<file path="src/rtl/vga_pkg.sv">
// Shared definitions for the VGA frame compositor: phase encoding, write-source
// tags, screen-select values, default resolution and a constant clog2 helper.
// No logic; imported by every file of the compositor.
package vga_pkg;

    // Frame phases, in the order a frame walks through them.
    typedef enum logic [2:0] {
        ST_IDLE  = 3'd0,
        ST_BG    = 3'd1,
        ST_DIG   = 3'd2,
        ST_CUR   = 3'd3,
        ST_DRAIN = 3'd4
    } phase_e;

    // Which colour source a pixel in the ROM-latency pipe takes at write time.
    typedef enum logic [1:0] {
        SRC_BG  = 2'd0,
        SRC_DIG = 2'd1,
        SRC_CUR = 2'd2
    } src_e;

    // Screen-select values driven by the game FSM.
    localparam int SCR_TITLE = 0;
    localparam int SCR_PLAY  = 1;
    localparam int SCR_OVER  = 2;
    localparam int SCR_SCORE = 3;

    localparam int DEF_H_RES = 320;
    localparam int DEF_V_RES = 240;

    // Ceiling log2 for sizing buses from parameters (value >= 2 expected).
    function automatic int clog2(input int value);
        int r;
        r = 0;
        for (int i = 0; i < 31; i++) begin
            if ((1 << i) < value) r = i + 1;
        end
        return r;
    endfunction

endpackage

</file>
<file path="src/rtl/bin_to_bcd_seq.sv">
// Sequential double-dabble binary-to-BCD converter, one bit per cycle.
// Latency: SCORE_W cycles from start to done; restarts on any start pulse.
// No backpressure; digits saturate to all-9 when value exceeds NUM_DIGITS digits.
// Ports: start (1-cycle pulse, latches value), value, done (high when idle),
//        digits (NUM_DIGITS BCD nibbles, most significant nibble on top).
module bin_to_bcd_seq
    import vga_pkg::*;
#(
    parameter int SCORE_W    = 12,
    parameter int NUM_DIGITS = 4
) (
    input  logic                    clk,
    input  logic                    iReset,
    input  logic                    start,
    input  logic [SCORE_W-1:0]      value,
    output logic                    done,
    output logic [4*NUM_DIGITS-1:0] digits
);

    localparam int BW      = 4 * NUM_DIGITS;
    localparam int CW      = clog2(SCORE_W + 1);
    localparam int MAX_VAL = (10 ** NUM_DIGITS) - 1;

    logic [SCORE_W-1:0] bin_q, bin_d;
    logic [BW-1:0]      bcd_q, bcd_d;
    logic [CW-1:0]      cnt_q, cnt_d;
    logic               busy_q, busy_d;
    logic               ovf_q, ovf_d;
    logic [BW-1:0]      adj;
    logic [63:0]        value_wide;

    always_comb begin
        bin_d      = bin_q;
        bcd_d      = bcd_q;
        cnt_d      = cnt_q;
        busy_d     = busy_q;
        ovf_d      = ovf_q;
        value_wide = 64'(value);

        // Add-3 correction on every nibble that would overflow when doubled.
        adj = bcd_q;
        for (int n = 0; n < NUM_DIGITS; n++) begin
            if (bcd_q[n*4 +: 4] >= 4'd5) adj[n*4 +: 4] = bcd_q[n*4 +: 4] + 4'd3;
        end

        if (start) begin
            bin_d  = value;
            bcd_d  = '0;
            cnt_d  = '0;
            busy_d = 1'b1;
            ovf_d  = value_wide > 64'(MAX_VAL);
        end else if (busy_q) begin
            bcd_d = {adj[BW-2:0], bin_q[SCORE_W-1]};
            bin_d = bin_q << 1;
            cnt_d = cnt_q + 1'b1;
            if (cnt_q == CW'(SCORE_W - 1)) busy_d = 1'b0;
        end
    end

    always_ff @(posedge clk) begin
        if (iReset) begin
            bin_q  <= '0;
            bcd_q  <= '0;
            cnt_q  <= '0;
            busy_q <= 1'b0;
            ovf_q  <= 1'b0;
        end else begin
            bin_q  <= bin_d;
            bcd_q  <= bcd_d;
            cnt_q  <= cnt_d;
            busy_q <= busy_d;
            ovf_q  <= ovf_d;
        end
    end

    assign done   = ~busy_q;
    assign digits = ovf_q ? {NUM_DIGITS{4'd9}} : bcd_q;

endmodule

</file>
<file path="src/rtl/vga_frame_compositor.sv">
// Per-frame pixel-buffer writer: background copy, optional score digits, cursor.
// Latency: a write appears ROM_LAT+1 cycles after its ROM address; oBusy falls ROM_LAT cycles after the last write.
// No backpressure: one pixel issued per cycle; V_SYNC starts while busy are dropped.
// Ports: clk/iReset; V_SYNC, iScreenSel, iScore, iMouseX/Y from the game FSM;
//        oBgAddr/iBgData and oSprAddr/iSprData to the ROMs; x, y, color, writeEn to the
//        VGA adapter; oBusy frame-in-progress flag.
// Optional macro VGA_COMP_TRANSPARENT_EN adds KEY_COLOR: digit pixels of that colour are not written.
module vga_frame_compositor
    import vga_pkg::*;
#(
    parameter int H_RES        = DEF_H_RES,
    parameter int V_RES        = DEF_V_RES,
    parameter int COLOR_W      = 3,
    parameter int SEL_W        = 2,
    parameter int SCORE_SCREEN = SCR_SCORE,
    parameter int SCORE_W      = 12,
    parameter int NUM_DIGITS   = 4,
    parameter int SPR_W        = 18,
    parameter int SPR_H        = 18,
    parameter int DIG_X0       = 120,
    parameter int DIG_Y0       = 155,
    parameter int DIG_PITCH    = 17,
    parameter int CUR_SIZE     = 4,
    parameter int CUR_COLOR    = 0,
    parameter int ROM_LAT      = 1
`ifdef VGA_COMP_TRANSPARENT_EN
    ,
    parameter int KEY_COLOR    = 3'b111
`endif
) (
    input  logic                                  clk,
    input  logic                                  iReset,
    input  logic                                  V_SYNC,
    input  logic [SEL_W-1:0]                      iScreenSel,
    input  logic [SCORE_W-1:0]                    iScore,
    input  logic [clog2(H_RES)-1:0]               iMouseX,
    input  logic [clog2(V_RES)-1:0]               iMouseY,
    output logic [clog2(H_RES*V_RES)-1:0]         oBgAddr,
    input  logic [COLOR_W-1:0]                    iBgData,
    output logic [clog2(10*SPR_W*SPR_H)-1:0]      oSprAddr,
    input  logic [COLOR_W-1:0]                    iSprData,
    output logic [clog2(H_RES)-1:0]               x,
    output logic [clog2(V_RES)-1:0]               y,
    output logic [COLOR_W-1:0]                    color,
    output logic                                  writeEn,
    output logic                                  oBusy
);

    localparam int XW   = clog2(H_RES);
    localparam int YW   = clog2(V_RES);
    localparam int BAW  = clog2(H_RES * V_RES);
    localparam int SAW  = clog2(10 * SPR_W * SPR_H);
    localparam int AREA = SPR_W * SPR_H;
    localparam int DW   = clog2(NUM_DIGITS + 1);
    localparam int DRW  = clog2(2 * ROM_LAT + 1);
    localparam int BCDW = 4 * NUM_DIGITS;

    phase_e             state_q, state_d;
    logic               vs_prev_q, vs_prev_d;
    logic [SEL_W-1:0]   sel_q, sel_d;
    logic [XW-1:0]      mx_q, mx_d;
    logic [YW-1:0]      my_q, my_d;
    logic [XW-1:0]      cx_q, cx_d;
    logic [YW-1:0]      cy_q, cy_d;
    logic [XW-1:0]      digx_q, digx_d;
    logic [DW-1:0]      dig_q, dig_d;
    logic [BAW-1:0]     bg_addr_q, bg_addr_d;
    logic [SAW-1:0]     spr_addr_q, spr_addr_d;
    logic [DRW-1:0]     drain_q, drain_d;
    logic               busy_q, busy_d;

    // ROM-latency pipe: stage ROM_LAT-1 lines up with the ROM data bus.
    logic [ROM_LAT-1:0]           pv_q, pv_d;
    logic [ROM_LAT-1:0][XW-1:0]   px_q, px_d;
    logic [ROM_LAT-1:0][YW-1:0]   py_q, py_d;
    logic [ROM_LAT-1:0][1:0]      ps_q, ps_d;

    logic [XW-1:0]      x_q, x_d;
    logic [YW-1:0]      y_q, y_d;
    logic [COLOR_W-1:0] color_q, color_d;
    logic               wen_q, wen_d;

    logic               frame_start;
    logic               bcd_start;
    logic               bcd_done;
    logic [BCDW-1:0]    bcd_digits;
    logic               issue_vld;
    logic [XW-1:0]      issue_x;
    logic [YW-1:0]      issue_y;
    logic [1:0]         issue_src;
    logic [XW:0]        cur_x;
    logic [YW:0]        cur_y;
    logic               key_hit;

    bin_to_bcd_seq #(
        .SCORE_W   (SCORE_W),
        .NUM_DIGITS(NUM_DIGITS)
    ) u_bcd (
        .clk   (clk),
        .iReset(iReset),
        .start (bcd_start),
        .value (iScore),
        .done  (bcd_done),
        .digits(bcd_digits)
    );

    // First sprite-ROM address of digit k (k = 0 is the most significant digit).
    function automatic logic [SAW-1:0] digit_base(input logic [BCDW-1:0] bcd, input int k);
        logic [3:0] d;
        int         kk;
        kk = (k >= NUM_DIGITS) ? NUM_DIGITS - 1 : k;
        d  = bcd[(NUM_DIGITS-1-kk)*4 +: 4];
        return SAW'(int'(d) * AREA);
    endfunction

    always_comb begin
        state_d    = state_q;
        vs_prev_d  = V_SYNC;
        sel_d      = sel_q;
        mx_d       = mx_q;
        my_d       = my_q;
        cx_d       = cx_q;
        cy_d       = cy_q;
        digx_d     = digx_q;
        dig_d      = dig_q;
        bg_addr_d  = bg_addr_q;
        spr_addr_d = spr_addr_q;
        drain_d    = drain_q;
        busy_d     = busy_q;
        bcd_start  = 1'b0;
        issue_vld  = 1'b0;
        issue_x    = cx_q;
        issue_y    = cy_q;
        issue_src  = SRC_BG;
        cur_x      = {1'b0, mx_q} + {1'b0, cx_q};
        cur_y      = {1'b0, my_q} + {1'b0, cy_q};
        frame_start = vs_prev_q & ~V_SYNC;

        case (state_q)
            ST_IDLE: begin
                if (frame_start) begin
                    sel_d     = iScreenSel;
                    mx_d      = iMouseX;
                    my_d      = iMouseY;
                    bcd_start = 1'b1;
                    cx_d      = '0;
                    cy_d      = '0;
                    bg_addr_d = '0;
                    busy_d    = 1'b1;
                    state_d   = ST_BG;
                end
            end

            ST_BG: begin
                issue_vld = 1'b1;
                bg_addr_d = bg_addr_q + 1'b1;
                if (cx_q == XW'(H_RES - 1)) begin
                    cx_d = '0;
                    if (cy_q == YW'(V_RES - 1)) begin
                        cy_d      = '0;
                        bg_addr_d = bg_addr_q;
                        if (sel_q == SEL_W'(SCORE_SCREEN)) begin
                            dig_d      = '0;
                            digx_d     = XW'(DIG_X0);
                            spr_addr_d = digit_base(bcd_digits, 0);
                            state_d    = ST_DIG;
                        end else begin
                            state_d = ST_CUR;
                        end
                    end else begin
                        cy_d = cy_q + 1'b1;
                    end
                end else begin
                    cx_d = cx_q + 1'b1;
                end
            end

            ST_DIG: begin
                // The background pass is far longer than the conversion, so
                // this gate only matters for degenerate parameter choices.
                issue_vld = bcd_done;
                issue_x   = digx_q + cx_q;
                issue_y   = YW'(DIG_Y0) + cy_q;
                issue_src = SRC_DIG;
                if (bcd_done) begin
                    spr_addr_d = spr_addr_q + 1'b1;
                    if (cx_q == XW'(SPR_W - 1)) begin
                        cx_d = '0;
                        if (cy_q == YW'(SPR_H - 1)) begin
                            cy_d = '0;
                            if (dig_q == DW'(NUM_DIGITS - 1)) begin
                                spr_addr_d = spr_addr_q;
                                state_d    = ST_CUR;
                            end else begin
                                dig_d      = dig_q + 1'b1;
                                digx_d     = digx_q + XW'(DIG_PITCH);
                                spr_addr_d = digit_base(bcd_digits, int'(dig_q) + 1);
                            end
                        end else begin
                            cy_d = cy_q + 1'b1;
                        end
                    end else begin
                        cx_d = cx_q + 1'b1;
                    end
                end
            end

            ST_CUR: begin
                // Off-screen cursor pixels still take a scan slot but never write.
                issue_vld = (cur_x < (XW+1)'(H_RES)) && (cur_y < (YW+1)'(V_RES));
                issue_x   = cur_x[XW-1:0];
                issue_y   = cur_y[YW-1:0];
                issue_src = SRC_CUR;
                if (cx_q == XW'(CUR_SIZE - 1)) begin
                    cx_d = '0;
                    if (cy_q == YW'(CUR_SIZE - 1)) begin
                        cy_d    = '0;
                        drain_d = '0;
                        state_d = ST_DRAIN;
                    end else begin
                        cy_d = cy_q + 1'b1;
                    end
                end else begin
                    cx_d = cx_q + 1'b1;
                end
            end

            ST_DRAIN: begin
                // ROM_LAT+1 cycles retire the last write; oBusy then stays up
                // ROM_LAT more cycles past it before the engine re-arms.
                drain_d = drain_q + 1'b1;
                if (drain_q == DRW'(2 * ROM_LAT - 1)) begin
                    busy_d  = 1'b0;
                    state_d = ST_IDLE;
                end
            end

            default: begin
                state_d = ST_IDLE;
                busy_d  = 1'b0;
            end
        endcase

        pv_d[0] = issue_vld;
        px_d[0] = issue_x;
        py_d[0] = issue_y;
        ps_d[0] = issue_src;
        for (int i = 1; i < ROM_LAT; i++) begin
            pv_d[i] = pv_q[i-1];
            px_d[i] = px_q[i-1];
            py_d[i] = py_q[i-1];
            ps_d[i] = ps_q[i-1];
        end

`ifdef VGA_COMP_TRANSPARENT_EN
        key_hit = (ps_q[ROM_LAT-1] == SRC_DIG) && (iSprData == COLOR_W'(KEY_COLOR));
`else
        key_hit = 1'b0;
`endif

        // Output stage: position and colour only change on an actual write.
        x_d     = x_q;
        y_d     = y_q;
        color_d = color_q;
        wen_d   = pv_q[ROM_LAT-1] & ~key_hit;
        if (wen_d) begin
            x_d = px_q[ROM_LAT-1];
            y_d = py_q[ROM_LAT-1];
            case (ps_q[ROM_LAT-1])
                SRC_BG:  color_d = iBgData;
                SRC_DIG: color_d = iSprData;
                default: color_d = COLOR_W'(CUR_COLOR);
            endcase
        end
    end

    always_ff @(posedge clk) begin
        if (iReset) begin
            state_q    <= ST_IDLE;
            vs_prev_q  <= 1'b0;
            sel_q      <= '0;
            mx_q       <= '0;
            my_q       <= '0;
            cx_q       <= '0;
            cy_q       <= '0;
            digx_q     <= '0;
            dig_q      <= '0;
            bg_addr_q  <= '0;
            spr_addr_q <= '0;
            drain_q    <= '0;
            busy_q     <= 1'b0;
            pv_q       <= '0;
            px_q       <= '0;
            py_q       <= '0;
            ps_q       <= '0;
            x_q        <= '0;
            y_q        <= '0;
            color_q    <= '0;
            wen_q      <= 1'b0;
        end else begin
            state_q    <= state_d;
            vs_prev_q  <= vs_prev_d;
            sel_q      <= sel_d;
            mx_q       <= mx_d;
            my_q       <= my_d;
            cx_q       <= cx_d;
            cy_q       <= cy_d;
            digx_q     <= digx_d;
            dig_q      <= dig_d;
            bg_addr_q  <= bg_addr_d;
            spr_addr_q <= spr_addr_d;
            drain_q    <= drain_d;
            busy_q     <= busy_d;
            pv_q       <= pv_d;
            px_q       <= px_d;
            py_q       <= py_d;
            ps_q       <= ps_d;
            x_q        <= x_d;
            y_q        <= y_d;
            color_q    <= color_d;
            wen_q      <= wen_d;
        end
    end

    assign oBgAddr  = bg_addr_q;
    assign oSprAddr = spr_addr_q;
    assign x        = x_q;
    assign y        = y_q;
    assign color    = color_q;
    assign writeEn  = wen_q;
    assign oBusy    = busy_q;

endmodule

</file>
<file path="config.mk">
export PLATFORM = ihp-sg13g2
export DESIGN_NAME = vga_frame_compositor
export DESIGN_NICKNAME = d
export VERILOG_FILES = /design/src/rtl/vga_pkg.sv /design/src/rtl/bin_to_bcd_seq.sv /design/src/rtl/vga_frame_compositor.sv
export SDC_FILE = /design/constraint.sdc
export NUM_CORES = 1
export LEC_CHECK = 0
export BUFFER_PORTS_ARGS = -buffer_cell sg13g2_buf_2
export CAP_MARGIN = 0
export CORE_MARGIN = 35
export CORE_UTILIZATION = 50
export CTS_BUF_LIST = sg13g2_buf_2
export DETAILED_ROUTE_END_ITERATION = 8
export MAX_ROUTING_LAYER = Metal4
export PLACE_DENSITY_LB_ADDON = 0.15
export SETUP_SLACK_MARGIN = 0.02
export SLEW_MARGIN = 0
export SYNTH_ARGS = -nofsm -noshare
export SYNTH_HDL_FRONTEND = slang
export SYNTH_SLANG_ARGS = --single-unit
</file>
<file path="constraint.sdc">
create_clock -name clk -period 1.6 [get_ports clk]
set_input_delay 0.08 -clock clk [delete_from_list [all_inputs] [get_ports clk]]
set_output_delay 0.08 -clock clk [all_outputs]
set_load 0.1 [all_outputs]
</file>
Yosys cells after proc, flatten, opt, wreduce, memory -nomap -nowiden
Index checks and enable logic that the tools add are counted.
{ "classes": {"add_sub_neg": 18, "n_mul": 2, "order_cmp": 7, "eq_ne": 29, "shift": 1, "mux": 78, "bitwise": 4, "n_reduce_logical": 19} }
{ "op_table": {"columns": ["operator", "n"], "rows": [
  ["$mux W12", 9],
  ["$mux W9", 12],
  ["$mux W8", 8],
  ["$mux W3", 18],
  ["$mux W17", 3],
  ["$pmux W9 S2", 2],
  ["$pmux W9 S4", 1],
  ["$pmux W17 S2", 1],
  ["$pmux W8 S4", 1],
  ["$ne A2 B2 Y1 const B", 12],
  ["$pmux W12 S2", 1],
  ["$ge A4 B3 Y1 const B", 5],
  ["$mul A4 B7 Y10 const B", 2],
  ["$add A17 B1 Y17 const B", 1],
  ["$mux W4", 4],
  ["$pmux W8 S2", 1],
  ["$shiftx A16 B7 Y4", 1],
  ["$pmux W3 S5", 1],
  ["$add A12 B1 Y12 const B", 1],
  ["$add A4 B2 Y4 const B", 3],
  ["$pmux W3 S2", 2],
  ["$reduce_and A3 Y1", 4],
  ["$reduce_and A6 Y1", 2],
  ["$add A9 B9 Y10", 1],
  ["other kinds (44)", 62]
]} }
{ "word_totals": {"regBits": 158, "inputBits": 40, "out_inout_bits": 51, "word_cells": 183} }

Depth between registers and ports, before layout
Gate-level depths: netlist of run 1.
{ "depth": {"ltp_word": 11, "ltp_mapped": 13, "mapped_depth_nobuf": 9} }

By module
From an unflattened synthesis of run 1, not the netlist that was laid out.
{ "hier_totals": {"cells_unflattened": 1221, "hier_area_um2": 17874.4} }
{ "by_module_without_submodules": {"columns": ["mod", "n_inst", "cells_each", "area_each_um2"], "rows": [
  ["vga_frame_compositor", 1, 1028, 14574.2],
  ["bin_to_bcd_seq", 1, 193, 3300.2]
]} }

Least setup slack after synthesis of run 1
Ideal clock, no wire load.
{ "synth_path": {"kind": "register -> register", "start": "register spr_addr_q[0], in the netlist oSprAddr[0]", "end": "register spr_addr_q[11], in the netlist oSprAddr[11]", "arrival_time_ns": 1.852, "t_required_ns": 1.474, "path_slack_ns": -0.378, "stages_incl_launch_ff": 13, "path_buffers": 3, "synth_period_minus_slack_ns": 1.978, "path_cell_list": "dfrbpq_1 buf_1 and4_1 buf_1 and4_1 and2_1 buf_1 nand4_1 xor2_1 and2_1 o21ai_1 nand3_1 a21oi_1"} }
{ "synth_via": {"elab_chain_cells": 5} }
{ "synth_rtl": {"columns": ["item", "line_no", "source"], "rows": [
  ["start, declared", "vga_frame_compositor.sv:68", "logic [SAW-1:0] spr_addr_q, spr_addr_d;"],
  ["start signal, assigned", "vga_frame_compositor.sv:311", "spr_addr_q <= spr_addr_d;"],
  ["$add A12 B1 Y12 *", "vga_frame_compositor.sv:186", "spr_addr_d = spr_addr_q + 1'b1;"],
  ["$mux W12", "vga_frame_compositor.sv:189", "if (cy_q == YW'(SPR_H - 1)) begin"],
  ["$mux W12 *", "vga_frame_compositor.sv:187", "if (cx_q == XW'(SPR_W - 1)) begin"],
  ["$mux W12 *", "vga_frame_compositor.sv:185", "if (bcd_done) begin"],
  ["$pmux W12 S2 *", "vga_frame_compositor.sv:139", "case (state_q)"]
]} }
Every way passes the cells marked *; elsewhere a longest branch is shown, timed or not. The select of a mux whose other input is x is not followed.
A chain may end at the register's enable or synchronous reset.

Final worst setup path of run 1
{ "layout_path": {"start": "register my_q[0]", "end": "register py_q[7] in the netlist's numbering"} }
{ "layout_via": {"elab_chain_cells": 2} }
{ "layout_rtl": {"columns": ["item", "line_no", "source"], "rows": [
  ["start, declared", "vga_frame_compositor.sv:62", "logic [YW-1:0] my_q, my_d;"],
  ["start signal, assigned", "vga_frame_compositor.sv:305", "my_q <= my_d;"],
  ["$add A8 B8 Y9", "vga_frame_compositor.sv:136", "cur_y = {1'b0, my_q} + {1'b0, cy_q};"],
  ["$pmux W8 S2", "vga_frame_compositor.sv:139", null],
  ["end signal, assigned", "vga_frame_compositor.sv:316", "py_q <= py_d;"],
  ["end, declared", "vga_frame_compositor.sv:75", "logic [ROM_LAT-1:0][YW-1:0] py_q, py_d;"]
]} }
No other way between the ends.

==> reports/qor.yml, run 1 <==
status: "finished, violations left"
violations: "fanout limit, setup timing"
syn_inst: 1199
arrival_ns: 2.04
fin_cells: 1669
die_h_um: 256.6
design.die.area_um2: 65860
synth_area_um2: 17410
drtIter0Drc: 539
power_mw: 9.782
finalSetupViolations: 8
worst-path-max-fanout: 4
postPlaceCellArea_um2: 19820
multiInputGateArea_um2: 8789
fmax_ghz: 0.5809
n_tap_cell: 0
path_cells: "nand2_2, o21ai_1, buf_2, a221oi_1, buf_2, nor3_2, a221oi_1, nor4_2, xnor2_1, a221oi_1, mux2_1"
hold_viol_final: 0
synth.avg_cell_area_um2: 14.52
vias: 9315
finalWorstSetupSlack_ns: -0.1213
port_buffers: 90
relSlewSlack_pct: 84.92
p_leak_nw: 837.3
area_delta_synth_final_pct: 25.53
rows: 48
cpMostUsedCell: "a221oi_1"
crit_buf_inv: 2
wire_per_inst_um: 22.03
hpwlAfterDp_um: 27690
nFillCells: 1793
cts.clk_slew.worst_paths_ns: 0.07
grt_pass1_wl_um: 56870
nNetsFinal: 1707
stdcell_area_um2: 21860
cts_buffers: 49
initial_core_util_pct: 51.54
drv_fanout: 1
drc: 0
rsz0062_at_grt: "true"
grt_usage_pct: 9.847
period_needed_ns: 1.721
layout_commonest_cell: "buf_1"
firstDrtPassIters: 5
clk_latency_ns: 0.46
startpoint_type: "flip-flop"
hold_path_class: "input pin to flip-flop"
ys_types: 35
grt_pass1_vias: 9208
clock_path_buffers: 3
ant_nets: 0
gp_congestion: 0.6373
end_kind: "flip-flop"
finalClockSkew_ns: 0.03552
grt_max_degree: 17
crit_family: "simple AND/OR/NAND/NOR gates"
die_w_um: 256.6
cp.required_ns: 1.92
ir_worst_vdd_mv: 7.080
wl_um: 36770
drive_gt1_share_pct: 15.83
p_per_area_nw_per_um2: 447.5
tns_ns: -0.3628
tightest_slew_ns: 0.3780
io_pins: 91
dp.cells: 1514
vias_per_cell: 5.581
dp_slack_ns: -0.1233
layout.area.seq_um2: 7771
cts_tree: "built"
maxCapViolations: 0
yosys_warnings: 1
antenna_found_initial: 1
h-tree-depth: 5
crit_path_max_incr_delay_ns: 0.20
cts_sinks: 158
synth_seq_cells: 158
post-route-period-util_pct: 107.6
ys_seq_area_share_pct: 44.45
overflow: 0
core_um2: 33790
path_class: "flip-flop to flip-flop"
final_cell_mix: "211 x buf_1, 166 x buf_2, 158 x tiehi, 146 x nor2_1, 142 x nand2_1"
slew_viol_final: 0
root_buffer: "buf_2"
crit_slowest_cell: "dfrbpq_2"
==> final timing paths <==
kind,from,to,slack [ns],depth (start not counted)
setup / recovery,my_q[0]$_SDFFE_PP0P_,py_q[7]$_SDFF_PP0_,-0.12,11
hold / removal,iMouseX[6],mx_q[6]$_SDFFE_PP0P_,0.17,4
setup reg to reg,my_q[0]$_SDFFE_PP0P_,py_q[7]$_SDFF_PP0_,-0.12,11
hold reg to reg,px_q[2]$_SDFF_PP0_,x[2]$_SDFFE_PP0P_,0.29,2
==> final cells by class <==
class | count | area share, %
inverter | 37 | 0.9628
clock inverter | 2 | 0.04980
tie | 158 | 5.246
antenna | 1 | 0.02490
clock buffer | 50 | 2.075
multi-input combinational | 885 | 40.21
sequential | 158 | 35.55
timing repair buffer | 378 | 15.89
==> flip-flops by register name, indices dropped and copies added (netlist names), 2 cells and up <==
name / flops
oBgAddr: 17
u_bcd.bcd_q: 16
oSprAddr: 12
u_bcd.bin_q: 12
cx_q: 9
digx_q: 9
mx_q: 9
px_q: 9
x: 9
cy_q: 8
my_q: 8
py_q: 8
y: 8
u_bcd.cnt_q: 4
color: 3
dig_q: 3
state_q: 3
drain_q: 2
ps_q: 2
sel_q: 2
==> kinds of logic (layout without fill, tap and decap cells) <==
| family | Yosys count | count (layout) | synth area share, % |
|---|---|---|---|
| AO/OA/AOI/OAI | 275 | 275 | 15.83 |
| AND/OR/NAND/NOR | 523 | 523 | 25.22 |
| buffers and inverters | 155 | 467 | 6.762 |
| multiplexers | 21 | 21 | 2.188 |
| flip-flops | 158 | 158 | 44.45 |
| other | 1 | 159 | 0.04168 |
| XOR/XNOR | 66 | 66 | 5.501 |
==> synthesized netlist by cell type <==
cell type,number,area (um^2)
and4_1,7,101.6
or4_1,2,29.03
nand4_1,17,185.1
and3_1,4,50.80
xnor2_1,34,493.5
buf_2,18,163.3
nand2_1,152,1103
nor2_2,2,21.77
buf_1,93,675.0
nor4_2,3,65.32
nand3_1,30,272.2
o21ai_1,88,798.3
inv_1,37,201.4
nand2b_1,18,163.3
a21oi_2,1,14.52
dfrbpq_1,158,7740
nor2_1,160,1161
nor3_2,3,48.99
or2_1,8,72.58
mux2_1,21,381.0
a221oi_1,36,522.5
and2_1,20,181.4
or3_1,2,25.40
a22oi_1,18,195.3
nand3b_1,9,114.3
and2_2,1,10.89
tiehi,1,7.258
nor2b_1,30,272.2
a21oi_1,124,1125
buf_8,4,94.35
a21o_1,8,101.6
nor4_1,8,87.09
nor3_1,47,426.4
buf_4,3,43.55
xor2_1,32,464.5
==> metal layers <==
metal | GRT usage, % | wire length [um]
Metal2 | 17.92 | 19650
Metal3 | 11.20 | 15760
Metal4 | 0.07161 | 1358
Metal5 | - | 0
==> timing repair <==
item                                    4_1_cts  5_1_grt
pin swaps                                    32       50
endpoints found under the setup margin       42       60
setup buffers                                22       61
hold endpoints to repair                     42        0
hold buffers                                 40        0
resized for setup                            23       80
==> worst register-to-register path, stage delays in order, from the launching register on <==
cell      delay [ns]
dfrbpq_2        0.20
nand2_2         0.06
o21ai_1         0.10
buf_2           0.12
a221oi_1        0.04
buf_2           0.11
nor3_2          0.17
a221oi_1        0.09
nor4_2          0.20
xnor2_1         0.11
a221oi_1        0.20
mux2_1          0.19
==> metrics by stage <==
step | util [%] | hold WS (ns)
2_1_floorplan | - | 0.1701
3_3_place_gp | 58.66 | 0.2510
3_5_place_dp | 58.66 | 0.2545
4_1_cts | 62.67 | 0.1515
5_1_grt | 64.69 | 0.1006
6_report | 64.69 | 0.1736
==> power breakdown <==
part           internal (mW)  switching, mW
combinational          0.911           1.46
sequential              5.67          0.167
clock                  0.620          0.956
No activity file was read; power rests on OpenSTA's default activity.
==> run 2: changes to the inputs <==
- CORE_ASPECT_RATIO: unset -> 2
==> run 2 against run 1 <==
Net effect: the run still ends with fanout limit, setup timing unresolved; design area up 0.89%; power up 2.3%; via count grew 0.71%; core utilization fell by 0.40 points; combinational power rose by 9.7%; largest power group unchanged.
==> reports/qor.yml, run 2 (synthesized netlist as in run 1, its figures left out) <==
path_class: "flip-flop to flip-flop"  # unchanged
wl_um: 37580  # was 36770 um
r2r-start: "cx_q[0]$_SDFFE_PP0P_"  # was my_q[0]$_SDFFE_PP0P_
overflow: 0  # unchanged
ant_nets: 0  # unchanged
end_kind: "flip-flop"  # unchanged
post-route-period-util_pct: 106.8  # was 107.6%
maxCapViolations: 0  # unchanged
h-tree-depth: 5  # unchanged
cts_buffers: 49  # unchanged
reg2reg_to: "px_q[7]$_SDFF_PP0_"  # was py_q[7]$_SDFF_PP0_
hold_viol_final: 0  # unchanged
clk_latency_ns: 0.46  # about the same
dr_wl_metal4_um: 2244  # was 1358 um
largest_register_ffs: 17  # unchanged
p_leak_nw: 850.7  # was 837.3 nW
fin_cells: 1674  # was 1669
drc: 0  # unchanged
die_h_um: 333.9  # was 256.6 um
route.metal3.wl_um: 13480  # was 15760 um
io_pins: 91  # unchanged
core_um2: 34300  # was 33790 um^2
reg2regPathDepth: 11  # unchanged
r2r_slack_ns: -0.11  # was -0.12 ns
p_per_area_nw_per_um2: 453.9  # was 447.5 nW/um^2
startpoint: "cx_q[0]$_SDFFE_PP0P_"  # was my_q[0]$_SDFFE_PP0P_
vias_per_cell: 5.604  # was 5.581
fmax_ghz: 0.5850  # was 0.5809 GHz
drtIter0Drc: 524  # was 539
cts.clk_slew.worst_paths_ns: 0.07  # about the same
nNetsFinal: 1712  # was 1707
finalSetupViolations: 7  # was 8
worst-path-max-fanout: 4  # unchanged
grt_usage_pct: 10.00  # was 9.847%
layout_commonest_cell: "buf_1"  # unchanged
area_delta_synth_final_pct: 26.64  # was 25.53%
clock_path_buffers: 3  # unchanged
firstDrtPassIters: 5  # unchanged
port_buffers: 90  # unchanged
startpoint_type: "flip-flop"  # unchanged
cp.required_ns: 1.93  # was 1.92 ns
hpwlAfterDp_um: 28920  # was 27690 um
grt_max_degree: 17  # unchanged
initial_core_util_pct: 50.77  # was 51.54%
hold_path_class: "input pin to flip-flop"  # unchanged
finalClockSkew_ns: 0.02145  # was 0.03552 ns
postPlaceCellArea_um2: 20040  # was 19820 um^2
period_needed_ns: 1.709  # was 1.721 ns
utilization_pct: 64.29  # was 64.69%
root_buffer: "buf_2"  # unchanged
die_w_um: 202.0  # was 256.6 um
dp.cells: 1539  # was 1514
violations: "fanout limit, setup timing"  # unchanged
drive_gt1_share_pct: 16.32  # was 15.83%
wire_per_inst_um: 22.45  # was 22.03 um
stdcell_area_um2: 22050  # was 21860 um^2
grt_pass1_wl_um: 57920  # was 56870 um
status: "finished, violations left"  # unchanged
gp_congestion: 0.6242  # was 0.6373
rows: 69  # was 48
relSlewSlack_pct: 86.12  # was 84.92%
ir_worst_vdd_mv: 11.86  # was 7.080 mV
tightest_slew_ns: 0.3479  # was 0.3780 ns
cts_sinks: 158  # unchanged
drv_fanout: 1  # unchanged
final_cell_mix: "199 x buf_1, 175 x buf_2, 158 x tiehi, 147 x dfrbpq_1, 146 x nor2_1"  # was 211 x buf_1, 166 x buf_2, 158 x tiehi, 146 x nor2_1, 142 x nand2_1
endpoint: "px_q[7]$_SDFF_PP0_"  # was py_q[7]$_SDFF_PP0_
antenna_found_initial: 1  # unchanged
wl_metal2_um: 21850  # was 19650 um
grt_pass1_vias: 8966  # was 9208
design.die.area_um2: 67440  # was 65860 um^2
slew_viol_final: 0  # unchanged
vias: 9381  # was 9315
cts_tree: "built"  # unchanged
arrival_ns: 2.04  # about the same
n_tap_cell: 0  # unchanged
finalWorstSetupSlack_ns: -0.1095  # was -0.1213 ns
rsz0062_at_grt: "true"  # unchanged
## run 2: repair_timing
| action | in CTS | in global routing |
|---|---|---|
| setup buffers | 18 | 31 |
| pin swaps | 24 | 55 |
| hold endpoints to repair | 41 | 0 |
| resized for setup | 26 | 87 |
| hold buffers | 39 | 0 |
| endpoints found under the setup margin | 42 | 58 |
## run 2: critical path, cell delays in order (launching register included)
cell and delay [ns]:
dfrbpq_2 0.21, buf_1 0.08, a22oi_1 0.10, o21ai_1 0.13, a221oi_1 0.10, buf_2 0.10, a221oi_1 0.18, or3_1 0.20
nand2_2 0.07, and4_1 0.10, a221oi_1 0.12, mux2_1 0.20
## run 2: final cells by class
type | count | area (um^2)
fill | 1886 | 12250
clock inverter | 2 | 10.89
inverter | 37 | 205.0
antenna | 1 | 5.443
sequential | 158 | 7760
tie | 158 | 1147
clock buffer | 50 | 453.6
multi-input combinational | 885 | 8787
timing repair buffer | 383 | 3685
## run 2: through the flow
| step | setup WS, ns | power [mW] | hold WS, ns | setup TNS, ns |
|---|---|---|---|---|
| 2_1_floorplan | -0.1175 | 7.335 | 0.1701 | -0.1175 |
| 3_3_place_gp | -0.1088 | 7.984 | 0.2512 | -1.383 |
| 3_5_place_dp | -0.09723 | 8.013 | 0.2565 | -1.297 |
| 4_1_cts | -0.02441 | 9.639 | 0.1471 | -0.1179 |
| 5_1_grt | -0.1828 | 10.45 | 0.1028 | -3.282 |
| 6_report | -0.1095 | 10.01 | 0.1691 | -0.4115 |
## run 2: per-layer routing
| metal | global-route usage, % | part of all wire (%) | vias to the layer above |
|---|---|---|---|
| Metal5 | - | 0 | - |
| Metal4 | 0.4505 | 6.0 | 0 |
| Metal3 | 9.233 | 36 | 290 |
| Metal2 | 20.53 | 58 | 4106 |
| Metal1 | - | - | 4985 |
## run 2: how the worst min path moves through the flow
stage | from | end | slack (ns) | cells after the start
floorplan | V_SYNC | vs_prev_q$_SDFF_PP0_ | 0.17 | 1
global placement | V_SYNC | vs_prev_q$_SDFF_PP0_ | 0.25 | 2
detailed placement | iMouseX[5] | mx_q[5]$_SDFFE_PP0P_ | 0.26 | 3
CTS | iMouseY[5] | my_q[5]$_SDFFE_PP0P_ | 0.15 | 4
global route | iMouseY[4] | my_q[4]$_SDFFE_PP0P_ | 0.10 | 4
finish | iMouseX[6] | mx_q[6]$_SDFFE_PP0P_ | 0.17 | 4
## run 2: power breakdown
group	total, mW	internal [mW]	switching [mW]
Clock	1.59	0.620	0.971
Combinational	2.60	1.10	1.50
Sequential	5.82	5.66	0.160
==> run 3: changes to the inputs <==
- GPL_TIMING_DRIVEN: unset -> 0
==> run 3 against run 2 <==
Net effect: the run still ends with fanout limit, setup timing unresolved; via count up 10%; global-route usage up 2.2 points; largest power group unchanged; maximum frequency down 13%; critical endpoint is now digx_q[0]$_SDFFE_PP0P_; highest routed layer unchanged.
==> reports/qor.yml, run 3 (synthesized netlist as in run 1, its figures left out) <==
p_seq_share_pct: 56.0  # was 58.2%
fmax_ghz: 0.5104  # was 0.5850 GHz
clock_path_buffers: 3  # unchanged
period_needed_ns: 1.959  # was 1.709 ns
root_buffer: "buf_2"  # unchanged
p_sw_mw: 2.832  # was 2.629 mW
utilization_pct: 67.79  # was 64.29%
n_tap_cell: 0  # unchanged
wire_per_inst_um: 26.14  # was 22.45 um
p_leak_nw: 811.9  # was 850.7 nW
crit_path_max_incr_delay_ns: 0.22  # was 0.21 ns
gp_congestion: 0.6324  # was 0.6242
violations: "fanout limit, setup timing"  # unchanged
crit_family: "simple AND/OR/NAND/NOR gates"  # was compound AO/OA/AOI/OAI gates
clkPwrFrac_pct: 15.5  # was 15.9%
hold_path_class: "input pin to flip-flop"  # unchanged
startpoint_type: "flip-flop"  # unchanged
h-tree-depth: 5  # unchanged
postPlaceCellArea_um2: 19950  # was 20040 um^2
final_cell_mix: "224 x buf_1, 198 x buf_2, 158 x tiehi, 146 x dfrbpq_1, 144 x nand2_1"  # was 199 x buf_1, 175 x buf_2, 158 x tiehi, 147 x dfrbpq_1, 146 x nor2_1
vias: 10360  # was 9381
nNetsFinal: 1790  # was 1712
hold_viol_final: 0  # unchanged
cp.required_ns: 1.92  # was 1.93 ns
hold_ws_ns: 0.06425  # was 0.1691 ns
dp.cells: 1523  # was 1539
crit_buf_inv: 7  # was 2
slew_viol_final: 0  # unchanged
grt_pass1_wl_um: 68210  # was 57920 um
cpMostUsedCell: "buf_8"  # was a221oi_1
vias_per_cell: 5.912  # was 5.604
finalClockSkew_ns: 0.03518  # was 0.02145 ns
die_h_um: 333.9  # unchanged
arrival_ns: 2.28  # was 2.04 ns
maxCapViolations: 0  # unchanged
end_kind: "flip-flop"  # unchanged
wl_um: 45800  # was 37580 um
hpwlAfterDp_um: 34070  # was 28920 um
intPower_mw: 7.493  # was 7.381 mW
relSlewSlack_pct: 84.98  # was 86.12%
drv_fanout: 1  # unchanged
grt_max_degree: 17  # unchanged
path_cells: "buf_8, buf_16, nor3_2, and4_1, nand4_1, buf_2, buf_8, o21ai_1, nand2b_1, buf_8, nor2_2, buf_8, buf_1, nand2b_1, a21oi_1"  # was buf_1, a22oi_1, o21ai_1, a221oi_1, buf_2, a221oi_1, or3_1, nand2_2, and4_1, a221oi_1, mux2_1
die_w_um: 202.0  # unchanged
post-route-period-util_pct: 122.5  # was 106.8%
layout_commonest_cell: "buf_1"  # unchanged
cts_tree: "built"  # unchanged
tightest_slew_ns: 0.3765  # was 0.3479 ns
port_buffers: 89  # was 90
clk_latency_ns: 0.46  # about the same
p_per_area_nw_per_um2: 444.0  # was 453.9 nW/um^2
p_comb_share_pct: 28.5  # was 25.9%
drc: 0  # unchanged
path_class: "flip-flop to flip-flop"  # unchanged
area_delta_synth_final_pct: 33.53  # was 26.64%
fin_cells: 1752  # was 1674
ir_worst_vdd_mv: 7.444  # was 11.86 mV
rsz0062_at_grt: "true"  # unchanged
cts_sinks: 158  # unchanged
crit_slowest_cell: "and4_1"  # was dfrbpq_2
drive_gt1_share_pct: 19.47  # was 16.32%
firstDrtPassIters: 4  # was 5
switching_share_pct: 27.43  # was 26.26%
grt_usage_pct: 12.17  # was 10.00%
finalSetupViolations: 63  # was 7
stdcell_area_um2: 23250  # was 22050 um^2
status: "finished, violations left"  # unchanged
ant_nets: 0  # unchanged
design.die.area_um2: 67440  # unchanged
initial_core_util_pct: 50.77  # unchanged
io_pins: 91  # unchanged
drtIter0Drc: 865  # was 524
largest_register_ffs: 17  # unchanged
finalWorstSetupSlack_ns: -0.3593  # was -0.1095 ns
antenna_found_initial: 1  # unchanged
cts.clk_slew.worst_paths_ns: 0.07  # about the same
grt_pass1_vias: 9637  # was 8966
worst-path-max-fanout: 7  # was 4
core_um2: 34300  # unchanged
rows: 69  # unchanged
overflow: 0  # unchanged
cts_buffers: 49  # unchanged
## run 3: cell types whose count changed in the layout (fill, tap and decap cells not counted), sizes merged
cell         previous run  this run
buf                   394       473
dlygate4sd3            39        38
## run 3: power groups by stage
stage	sequential (mW)	clock (mW)	combinational [mW]
final	5.78	1.60	2.95
after global routing	5.79	1.80	3.16
after CTS	5.77	1.62	2.76
after detailed placement	5.87	0	2.19
after global placement	5.86	0	2.00
after floorplan	6.13	0	1.21
## run 3: cell type report
type / instances / area (um^2)
fill: 1775 / 11050
inverter: 37 / 221.4
clock inverter: 2 / 10.89
multi-input combinational: 885 / 8827
buffer: 111 / 987.0
timing repair buffer: 350 / 3839
clock buffer: 50 / 453.6
antenna: 1 / 5.443
sequential: 158 / 7762
tie: 158 / 1147
## run 3: per-stage QoR
| step | TNS (ns) | worst slack [ns] | total power, mW |
|---|---|---|---|
| 2_1_floorplan | -0.1175 | -0.1175 | 7.335 |
| 4_1_cts | -6.101 | -0.2375 | 10.16 |
| 6_report | -10.85 | -0.3593 | 10.33 |
| 3_5_place_dp | -43.69 | -0.8823 | 8.061 |
| 5_1_grt | -16.77 | -0.4599 | 10.75 |
| 3_3_place_gp | -12.22 | -0.4520 | 7.861 |
## run 3: worst paths after layout
path | start | endpoint | slack, ns | depth (start not counted)
max | cx_q[2]$_SDFFE_PP0P_ | digx_q[0]$_SDFFE_PP0P_ | -0.36 | 15
min | iReset | digx_q[3]$_SDFFE_PP0P_ | 0.06 | 4
max reg2reg | cx_q[2]$_SDFFE_PP0P_ | digx_q[0]$_SDFFE_PP0P_ | -0.36 | 15
min reg2reg | py_q[1]$_SDFF_PP0_ | y[1]$_SDFFE_PP0P_ | 0.29 | 2
## run 3: tightest hold or removal path, stage by stage
cell and delay, ns:
buf_1 0.24, a21oi_1 0.08, o21ai_1 0.05, inv_1 0.03
## run 3: timing repair
action,4_1_cts,5_1_grt
hold buffers,38,0
hold endpoints to repair,35,0
setup buffers,140,34
endpoints found under the setup margin,125,106
pin swaps,84,40
gates resized for setup,149,82
## run 3: routing by layer
metal / track usage (%) / routed length [um] / up-vias
Metal5: - / 0 / -
Metal4: 2.272 / 5863 / 0
Metal3: 10.48 / 15700 / 608
Metal2: 24.25 / 24240 / 4609
Metal1: - / - / 5140
